===== src/rtl/sequential_counter_modes.sv =====
// ============================================================================
// Module   : sequential_counter_modes
// Brief    : Up/down counter with prescaler, debounced step button and sticky
//            wrap flag on 24-pin user I/O. COUNTER_SATURATE_EN selects
//            saturating instead of modulo counting.
// Revision : 1.0 - initial release
// ============================================================================
`default_nettype none

module sequential_counter_modes #(
  parameter int COUNTER_WIDTH   = 32,
  parameter int OUT_TAP         = 28,
  parameter int PRESCALE_BITS   = 0,
  parameter int DEBOUNCE_CYCLES = 16
) (
  input  logic        clk,
  input  logic [23:0] io_in,
  output logic [23:0] io_out,
  output logic [23:0] io_oeb
);

  localparam int c_deb_w = $clog2(DEBOUNCE_CYCLES + 1);
  localparam logic [c_deb_w-1:0] c_deb_last = c_deb_w'(DEBOUNCE_CYCLES - 1);
  localparam logic [c_deb_w-1:0] c_deb_one  = c_deb_w'(1);
  localparam logic [COUNTER_WIDTH-1:0] c_ctr_one = COUNTER_WIDTH'(1);

  logic rst;
  assign rst = io_in[23];

  // {enable, direction, button} two-flop synchronisers
  logic [2:0] r_sync1;
  logic [2:0] r_sync2;
  logic       r_en_s;
  logic       r_dir_s;
  logic       r_btn_s;

  always_ff @(posedge clk) begin
    if (rst) begin
      r_sync1 <= '0;
      r_sync2 <= '0;
    end else begin
      r_sync1 <= {io_in[22], io_in[11], io_in[10]};
      r_sync2 <= r_sync1;
    end
  end

  assign r_en_s  = r_sync2[2];
  assign r_dir_s = r_sync2[1];
  assign r_btn_s = r_sync2[0];

  logic w_tick;

  generate
    if (PRESCALE_BITS == 0) begin : g_no_prescale
      assign w_tick = 1'b1;
    end else begin : g_prescale
      localparam logic [PRESCALE_BITS-1:0] c_pre_one = PRESCALE_BITS'(1);
      logic [PRESCALE_BITS-1:0] r_pre;
      always_ff @(posedge clk) begin
        if (rst) r_pre <= '0;
        else     r_pre <= r_pre + c_pre_one;
      end
      assign w_tick = &r_pre;
    end
  endgenerate

  logic               r_deb;
  logic               r_deb_d;
  logic [c_deb_w-1:0] r_deb_cnt;

  // Accept a new level only after DEBOUNCE_CYCLES consecutive disagreeing edges
  always_ff @(posedge clk) begin
    if (rst) begin
      r_deb     <= 1'b0;
      r_deb_d   <= 1'b0;
      r_deb_cnt <= '0;
    end else begin
      r_deb_d <= r_deb;
      if (r_btn_s == r_deb) begin
        r_deb_cnt <= '0;
      end else if (r_deb_cnt == c_deb_last) begin
        r_deb     <= r_btn_s;
        r_deb_cnt <= '0;
      end else begin
        r_deb_cnt <= r_deb_cnt + c_deb_one;
      end
    end
  end

  logic w_step;
  logic w_adv;
  assign w_step = r_deb & ~r_deb_d;
  assign w_adv  = r_en_s ? w_tick : w_step;

  logic [COUNTER_WIDTH-1:0] r_ctr;
  logic                     r_wrap;
  logic [COUNTER_WIDTH-1:0] w_ctr_next;
  logic                     w_at_limit;

  always_comb begin
    w_ctr_next = r_dir_s ? (r_ctr - c_ctr_one) : (r_ctr + c_ctr_one);
    w_at_limit = r_dir_s ? ~|r_ctr : &r_ctr;
  end

  always_ff @(posedge clk) begin
    if (rst) begin
      r_ctr  <= '0;
      r_wrap <= 1'b0;
    end else if (w_adv) begin
      if (w_at_limit) r_wrap <= 1'b1;
`ifdef COUNTER_SATURATE_EN
      if (!w_at_limit) r_ctr <= w_ctr_next;
`else
      r_ctr <= w_ctr_next;
`endif
    end
  end

  assign io_out = {2'b00, r_ctr[OUT_TAP -: 10], 2'b00, r_wrap, r_dir_s, r_ctr[7:0]};
  assign io_oeb = 24'h3FF3FF;

  logic w_unused_pins;
  assign w_unused_pins = ^{io_in[21:12], io_in[9:0]};

endmodule

`default_nettype wire


===== config.mk =====
export PLATFORM = asap7
export DESIGN_NAME = sequential_counter_modes
export DESIGN_NICKNAME = d
export VERILOG_FILES = /design/src/rtl/sequential_counter_modes.sv
export SDC_FILE = /design/constraint.sdc
export NUM_CORES = 1
export LEC_CHECK = 0
export ABC_CLOCK_PERIOD_IN_PS = 774
export CAP_MARGIN = 30
export CORE_MARGIN = 0.5
export CORE_UTILIZATION = 45
export CORNER = TC
export CTS_BUF_LIST = BUFx16f_ASAP7_75t_R
export DETAILED_ROUTE_END_ITERATION = 12
export DONT_BUFFER_PORTS = 1
export GPL_ROUTABILITY_DRIVEN = 0
export PLACE_DENSITY = 0.66
export SYNTH_ARGS = -nofsm -noshare
export SYNTH_HDL_FRONTEND = slang
export SYNTH_SLANG_ARGS = --single-unit

===== constraint.sdc =====
# times in ps, capacitances in fF
create_clock -name clk -period 774 [get_ports clk]
set_clock_uncertainty 5 [all_clocks]
set_input_delay 116.1 -clock clk [delete_from_list [all_inputs] [get_ports clk]]
set_output_delay 116.1 -clock clk [all_outputs]
set_load 2 [all_outputs]

### After elaboration in Yosys (flattened, before gate mapping)

Index checks and enable logic that the tools add are counted.

| cells by class | value |
|---|---|
| $add $sub $neg | 3 |
| equal/unequal tests | 2 |
| multiplexer cells | 3 |
| bitwise gates (word level) | 3 |
| reduce and logical (&&, ||, !) cells | 6 |

Operators by type and width:

| cell | count |
|---|---|
| 32-bit by 1-bit adder with 32-bit output (second input constant) | 1 |
| 32-bit 2-to-1 mux | 1 |
| 32-bit AND reduction | 1 |
| 32-bit OR reduction | 1 |
| 32-bit by 1-bit subtractor with 32-bit output (second input constant) | 1 |
| 5-bit by 1-bit adder with 5-bit output (second input constant) | 1 |
| 5-bit by 4-bit equality test with 1-bit output (second input constant) | 1 |
| 2-bit AND reduction | 2 |
| 3-bit OR reduction | 1 |
| 1-bit 2-to-1 mux | 2 |
| 1-bit inverter | 2 |
| 1-bit bitwise AND | 1 |
| 1-bit equality test | 1 |
| 1-bit zero test | 1 |

| word-level totals | value |
|---|---|
| register bits | 46 |
| bits of input ports | 25 |
| logic and storage cells | 24 |

### Longest topological paths before layout

Gate-level depths: netlist (run 1).

| depth | value |
|---|---|
| depth after elaboration | 4 |
| depth in mapped cells | 15 |
| depth with buffers taken out | 9 |

### Worst setup path before layout (run 1)

OpenSTA, ideal clock, no wires.

| path | value |
|---|---|
| kind | reg2reg |
| start point | register r_sync2[1] |
| end point | register r_ctr[26] |
| setup time | 19.5 ps |
| data arrival time | 482.3 ps |
| slack | 267.3 ps |
| cell stages (with the launch flop) | 16 |
| buffers on the path | 6 |
| cell sequence | DFFHQNx1 BUFx6f INVx3 BUFx3 BUFx2 BUFx3 BUFx3 FAx1 OR4x1 AO221x1 BUFx2 AO21x1 AO221x1 NAND3x1 AND4x1 AO21x1 |

| on the way | value |
|---|---|
| word-level cells in the longest chain between the ends | 1 |

Ends and longest elaborated chain:

| what | RTL line | source |
|---|---|---|
| from (decl) | 32 | `logic [2:0] r_sync2;` |
| from (signal assigned) | 43 | `r_sync2 <= r_sync1;` |
| 32-bit 2-to-1 mux | 101 | `w_ctr_next = r_dir_s ? (r_ctr - c_ctr_one) : (r_ctr + c_ctr_one);` |
| to (signal assigned) | 114 | `r_ctr <= w_ctr_next;` |
| to (decl) | 95 | `logic [COUNTER_WIDTH-1:0] r_ctr;` |

Every way passes these cells.
A chain may end at the register's enable or synchronous reset.

### Final worst setup path (run 1)

| path | value |
|---|---|
| start point | register r_ctr[0] |
| end point | register r_ctr[26] |

| on the way | value |
|---|---|
| word-level cells in the longest chain between the ends | 2 |

Ends and longest elaborated chain:

| what | RTL line |
|---|---|
| 32-bit by 1-bit adder with 32-bit output / 32-bit by 1-bit subtractor with 32-bit output (equally long branches) | 101 |
| 32-bit 2-to-1 mux (*) | 101 |

Every way passes the cells marked *; elsewhere a longest branch is shown, timed or not.

==> results of run 1 <==
-- worst register-to-register path: cells and delay by family, from the launching register on --
kind                     cells  stage delay (ps)
AO/OA/AOI/OAI                4              152
AND/OR/NAND/NOR              3              103
adder cells (fa/ha/maj)      1               45
buffers and inverters        1               47
flip-flops                   1               73
-- cell type report --
class / count / area [sq um] / area share [%]
multi-input cells: 393 / 41.8 / 66.0
flip-flops and latches: 46 / 13.4 / 21.2
well taps: 88 / 2.57 / 4.05
clock buffers: 5 / 1.60 / 2.53
inverters: 32 / 1.46 / 2.30
tie cells: 28 / 1.22 / 1.93
repair buffers: 5 / 1.02 / 1.61
clock inverters: 3 / 0.248 / 0.391
-- power by group through the flow --
stage / sequential, uW / clock [uW] / combinational [uW]
floorplan: 77.6 / 0 / 42.4
global placement: 81.0 / 0 / 36.0
detailed placement: 81.1 / 0 / 36.4
CTS: 79.3 / 78.0 / 36.5
global route: 79.5 / 80.2 / 39.2
finish: 79.4 / 77.6 / 37.6
-- logic make-up after synthesis --
logic type	Yosys count
buffers and inverters	131
AOI/OAI and AO/OA	116
adders and majority gates	1
other	2
DFF	46
and+or+nand+nor	252
xor gates and xnor gates	24
-- sequential cells by signal (all words and copies together) (netlist names) --
name,count
r_ctr,32
r_deb,1
r_deb_cnt,5
r_sync1,3
r_deb_d,1
r_wrap,1
r_sync2,3
-- through the flow --
step / hold slack, ps / total power, uW / instance area, sq um
after global routing: 43.2 / 199 / 63.4
after global placement: 39.7 / 117 / 60.8
final: 41.9 / 195 / 63.4
after detailed placement: 39.7 / 117 / 60.8
after floorplan: 43.9 / 120 / 65.6
after CTS: 42.2 / 194 / 62.6
-- layer usage --
metal,vias to the layer above,GRT usage [%],wire (microns)
M1,1858,-,-
M4,46,2.65,131
M7,-,0,0
M6,0,0,0
M2,2625,22.7,507
M3,332,18.5,639
M5,0,2.44,32
-- cells in the mapped netlist, drive strengths merged --
| library cell | number |
|---|---|
| AND5 | 13 |
| AO211 | 2 |
| OA22 | 1 |
| AOI211 | 4 |
| BUF | 99 |
| XOR2 | 6 |
| OAI21 | 14 |
| OAI22 | 2 |
| AND3 | 34 |
| OA211 | 9 |
| OR2 | 15 |
| AOI22 | 1 |
| TIEHI | 1 |
| TIELO | 1 |
| AND2 | 32 |
| AO21 | 33 |
| OA31 | 2 |
| AND4 | 32 |
| AO31 | 1 |
| AO32 | 2 |
| AO22 | 8 |
| NAND3 | 4 |
| NOR3 | 2 |
| FA | 1 |
| DFFHQN | 46 |
| OR3 | 28 |
| AOI21 | 13 |
| AO221 | 6 |
| XNOR2 | 18 |
| OR5 | 20 |
| OR4 | 14 |
| NOR2 | 22 |
| INV | 32 |
| OA21 | 16 |
| NAND2 | 36 |
| AO222 | 2 |
-- worst max-delay path by stage --
stage	slack (ps)	cells past startpoint	from	endpoint
after detailed placement	261	9	r_sync2[1]$_SDFF_PP0_	r_ctr[26]$_SDFFE_PP0P_
after global placement	266	9	r_sync2[1]$_SDFF_PP0_	r_ctr[26]$_SDFFE_PP0P_
after global routing	321	9	r_ctr[0]$_SDFFE_PP0P_	r_ctr[26]$_SDFFE_PP0P_
final	336	9	r_ctr[0]$_SDFFE_PP0P_	r_ctr[26]$_SDFFE_PP0P_
after floorplan	267	15	r_sync2[1]$_SDFF_PP0_	r_ctr[26]$_SDFFE_PP0P_
after CTS	264	9	r_sync2[1]$_SDFF_PP0_	r_ctr[30]$_SDFFE_PP0P_
==> results.json, run 1 <==
{
  "fmaxAchievable_ghz": 2.28,
  "power_switching_uw": 56.8,
  "cp_cell_sequence": "INVx1 -> FAx1 -> OR4x1 -> AO221x1 -> AO21x1 -> AO221x1 -> NAND3x1 -> AND4x1 -> AO21x1",
  "drive_gt1_share_pct": 24.0,
  "p_int_uw": 138,
  "place_inst": 590,
  "fill_cells": 735,
  "num_io_pins": 73,
  "ant_nets": 0,
  "layout.nets": 537,
  "cts.sinks": 46,
  "grt_pass1_wl_microns": 2030,
  "syn_area_per_cell_sq_um": 0.113,
  "clk_latency_ps": 43,
  "final.period_utilization_pct": 56.5,
  "yosys.area.top_type": "DFFHQNx1",
  "port-buffer-count": 0,
  "row_count": 44,
  "cp-end-kind": "flip-flop",
  "status": "completed",
  "slew_viol_final": 0,
  "p_per_area_nw_per_um2": 3070,
  "grt_pass1_vias": 4187,
  "h-tree-depth": 2,
  "synth-xor-area-share_pct": 5.97,
  "p_leak_uw": 0.0611,
  "ys_ff_latch": 46,
  "min-delay-start": "r_sync1[1]$_SDFF_PP0_",
  "first_iter_violations": 144,
  "grt.overflow.total": 0,
  "fin_cells": 600,
  "drcViolationCount": 0,
  "synth-simple-area-share_pct": 37.4,
  "rsz0062_at_grt": "no",
  "holdPathStages": 1,
  "syn_to_final_growth_pct": -1.72,
  "r2r_slack_ps": 336,
  "synth_comb_area_leader": "simple AND/OR/NAND/NOR gates",
  "final_common_cell": "DFFHQNx1",
  "diodes": 0,
  "startpoint_type": "flip-flop",
  "start_util_pct": 45.7,
  "cts_root_buffer": "BUFx16f",
  "cp.arrival_ps": 463,
  "die_w_microns": 13.0,
  "detailed_place_hpwl_microns": 881,
  "tritoncts": "built",
  "crit_family": "compound AO/OA/AOI/OAI gates",
  "crit_fanout": 7,
  "worst_pin_slew_ps": 203,
  "clk_pin_slew_ps": 12,
  "p_clk_share_pct": 39.9,
  "via_per_inst": 8.10,
  "hold_end": "r_sync2[1]$_SDFF_PP0_",
  "r2r_cells": 9,
  "grt_max_degree": 74,
  "relSlewSlack_pct": 36.6,
  "synth_area_sq_um": 64.5,
  "p_seq_share_pct": 40.8,
  "hold_viol": 0,
  "cts_setup_buffers": 0,
  "switching_share_pct": 29.2,
  "maxCapViolCount": 0,
  "numCtsBuffers": 5,
  "regToRegStartpoint": "r_ctr[0]$_SDFFE_PP0P_",
  "coreArea_sq_um": 141,
  "setup_violations": 0,
  "synthTopCellsByArea": "DFFHQNx1, BUFx2, AND4x1",
  "routedWlPerCell_microns": 2.18,
  "yosys_warnings": 1,
  "cts_resized": 0,
  "dp_slack_ps": 261,
  "die-area_sq_um": 168,
  "die_h_microns": 13.0,
  "setup_ws_ps": 336,
  "hp-class": "flip-flop to flip-flop",
  "vias": 4861,
  "synthCells": 572,
  "required_ps": 799,
  "min_period_ps": 438,
  "crit_type": "flip-flop to flip-flop",
  "postCtsHoldBufs": 0,
  "yosysSeqAreaShare_pct": 20.8,
  "ir_drop_uv": 1310,
  "cp_slowest_cell": "DFFHQNx1",
  "yosys.area_share.adder_pct": 0.316,
  "crit_buf_inv": 1,
  "grt_usage_pct": 9.53,
  "slowest_delay_ps": 73,
  "final_cell_mix": "DFFHQNx1, NAND2x1, AND3x1, AND2x2, AND4x1",
  "synthDominantCellAreaShare_pct": 20.8,
  "r2r-end": "r_ctr[26]$_SDFFE_PP0P_",
  "clock_path_buffers": 2,
  "wirelength_microns": 1310,
  "ys_types": 42,
  "final_util_pct": 44.9,
  "dr.pass1.iters": 4,
  "fin_setup_tns_ps": 0,
  "combPwrFrac_pct": 19.3,
  "synth_compound_area_share_pct": 21.2
}
No activity file was read; power rests on OpenSTA's default activity.
==> inputs of run 2 (changes only) <==
--- a/config.mk
+++ b/config.mk
@@ -5,7 +5,7 @@
 export SDC_FILE = /design/constraint.sdc
 export NUM_CORES = 1
 export LEC_CHECK = 0
-export ABC_CLOCK_PERIOD_IN_PS = 774
+export ABC_CLOCK_PERIOD_IN_PS = 390
 export CAP_MARGIN = 30
 export CORE_MARGIN = 0.5
 export CORE_UTILIZATION = 45
@@ -14,7 +14,7 @@
 export DETAILED_ROUTE_END_ITERATION = 12
 export DONT_BUFFER_PORTS = 1
 export GPL_ROUTABILITY_DRIVEN = 0
-export PLACE_DENSITY = 0.66
+export PLACE_DENSITY = 0.68
 export SYNTH_ARGS = -nofsm -noshare
 export SYNTH_HDL_FRONTEND = slang
 export SYNTH_SLANG_ARGS = --single-unit
==> constraint.sdc (replaced) <==
# times in ps, capacitances in fF
create_clock -name clk -period 390 [get_ports clk]
set_clock_uncertainty 5 [all_clocks]
set_input_delay 58.5 -clock clk [delete_from_list [all_inputs] [get_ports clk]]
set_output_delay 58.5 -clock clk [all_outputs]
set_load 2 [all_outputs]
==> run 2 against run 1 <==
Against the previous run: largest cell class unchanged; first-iteration DRC count increased by 28%; critical path type unchanged; hold slack got worse by 29 ps; setup slack got worse by 340 ps; the flow now finishes with violations (setup timing); sequential cell count unchanged.
==> results.json, run 2 (same netlist as run 1, synthesis figures left out) <==
{
  "largest_reg_flops": 32,
  "setup_violations": 1,
  "postCtsHoldBufs": 0,
  "syn_to_final_growth_pct": 0.701,
  "cp_cell_sequence": "INVx6 -> BUFx10 -> OR5x1 -> AO222x2 -> AO221x1 -> NAND3x1 -> AND4x1 -> AO21x1",
  "grt_usage_pct": 9.71,
  "hold_slack_ps": 12.8,
  "drcViolationCount": 0,
  "cp_slowest_cell": "OR5x1",
  "reg_top3": "r_ctr x32, r_deb_cnt x5",
  "ir_drop_uv": 2340,
  "crit_fanout": 72,
  "tritoncts": "built",
  "seqCellArea_sq_um": 13.4,
  "status": "finished with violations",
  "die-area_sq_um": 168,
  "final_cell_mix": "DFFHQNx1, NAND2x1, AND3x1, AND2x2, AND4x1",
  "cts_root_buffer": "BUFx16f",
  "final.period_utilization_pct": 101,
  "regMostFlops": "r_ctr",
  "crit_buf_inv": 2,
  "required_ps": 414,
  "hold_viol": 0,
  "vias": 4880,
  "wirelength_microns": 1300,
  "dp_slack_ps": 6.24,
  "clk_latency_ps": 43,
  "num_io_pins": 73,
  "grt_pass1_wl_microns": 2080,
  "clk_pin_slew_ps": 13,
  "die_h_microns": 13.0,
  "fill_cells": 748,
  "via_per_inst": 7.85,
  "row_count": 44,
  "cp-end-kind": "flip-flop",
  "p_leak_uw": 0.0644,
  "grt_max_degree": 73,
  "min_period_ps": 396,
  "p_per_area_nw_per_um2": 5890,
  "slowest_delay_ps": 70,
  "crit_type": "flip-flop to flip-flop",
  "crit_family": "simple AND/OR/NAND/NOR gates",
  "maxCapViolCount": 0,
  "slew_viol_final": 0,
  "final_common_cell": "DFFHQNx1",
  "startpoint_type": "flip-flop",
  "cp.arrival_ps": 420,
  "die_w_microns": 13.0,
  "rsz0062_at_grt": "no",
  "fmaxAchievable_ghz": 2.53,
  "violations": "setup timing",
  "coreArea_sq_um": 141,
  "first_iter_violations": 185,
  "port-buffer-count": 0,
  "clock_path_buffers": 2,
  "hp-class": "input pin to flip-flop",
  "setup_ws_ps": -5.80,
  "dr.pass1.iters": 4,
  "h-tree-depth": 2,
  "start_util_pct": 45.7,
  "relSlewSlack_pct": 53.9,
  "cts.sinks": 46,
  "grt.overflow.total": 0,
  "totalPowerFinal_uw": 383,
  "detailed_place_hpwl_microns": 917,
  "routedWlPerCell_microns": 2.09,
  "numCtsBuffers": 5,
  "worst_pin_slew_ps": 147,
  "multi_input_area_sq_um": 41.8,
  "drive_gt1_share_pct": 27.2,
  "diodes": 0,
  "grt_pass1_vias": 4321,
  "fin_setup_tns_ps": -5.80,
  "layout.nets": 559,
  "ant_nets": 0,
  "final_util_pct": 46.0
}
run 2: changes by cell type in the layout (fill, tap and decap cells not counted):
cell and change:
INVx3 -1, INVx2 +1, BUFx16f -1, BUFx3 +22
BUFx10 +2, BUFx24 -1
run 2: final cells by class:
class | count | share of cell area, %
clock inverters | 3 | 0.292
flip-flops and latches | 46 | 20.7
tie cells | 28 | 1.89
repair buffers | 27 | 4.00
multi-input cells | 393 | 64.4
clock buffers | 5 | 2.47
well taps | 88 | 3.95
inverters | 32 | 2.31
run 2: final timing paths:
path                              start                      to  slack, ps  cells past startpoint
hold / removal                io_in[23]  r_ctr[10]$_SDFFE_PP0P_         13                      1
setup / recovery  r_sync2[1]$_SDFF_PP0_  r_ctr[26]$_SDFFE_PP0P_         -6                      8
hold reg to reg   r_sync1[2]$_SDFF_PP0_   r_sync2[2]$_SDFF_PP0_         43                      1
setup reg to reg  r_sync2[1]$_SDFF_PP0_  r_ctr[26]$_SDFFE_PP0P_         -6                      8
run 2: per-layer routing:
layer / wire [microns] / part of all wire [%] / global-route usage (%) / vias to the layer above
M1: - / - / - / 1901
M2: 519 / 40 / 23.7 / 2640
M3: 635 / 49 / 18.8 / 298
M4: 123 / 9.4 / 2.89 / 41
M5: 24 / 1.8 / 1.76 / 0
M6: 0 / 0 / 0 / 0
M7: 0 / 0 / 0 / -
run 2: timing repair:
item                                   4_1_cts  5_1_grt
setup buffers                                0        2
endpoints found under the hold margin        0        0
setup endpoints to repair                    0        2
resized for setup                            0        0
run 2: metrics by stage:
stage          std cells  area (sq um)
2_1_floorplan        598          66.4
3_3_place_gp         612          63.0
3_5_place_dp         612          63.0
4_1_cts              620          64.8
5_1_grt              622          65.0
6_report             622          65.0
run 2: worst register-to-register path, stage by stage (launching register included):
cell	delay [ps]
DFFHQNx2	68
INVx6	12
BUFx10	33
OR5x1	105
AO222x2	47
AO221x1	40
NAND3x1	24
AND4x1	33
AO21x1	18
run 2: power breakdown:
group          internal [uW]  switching (uW)
clock network           90.9            57.8
registers                147            7.67
logic                   35.5            43.5
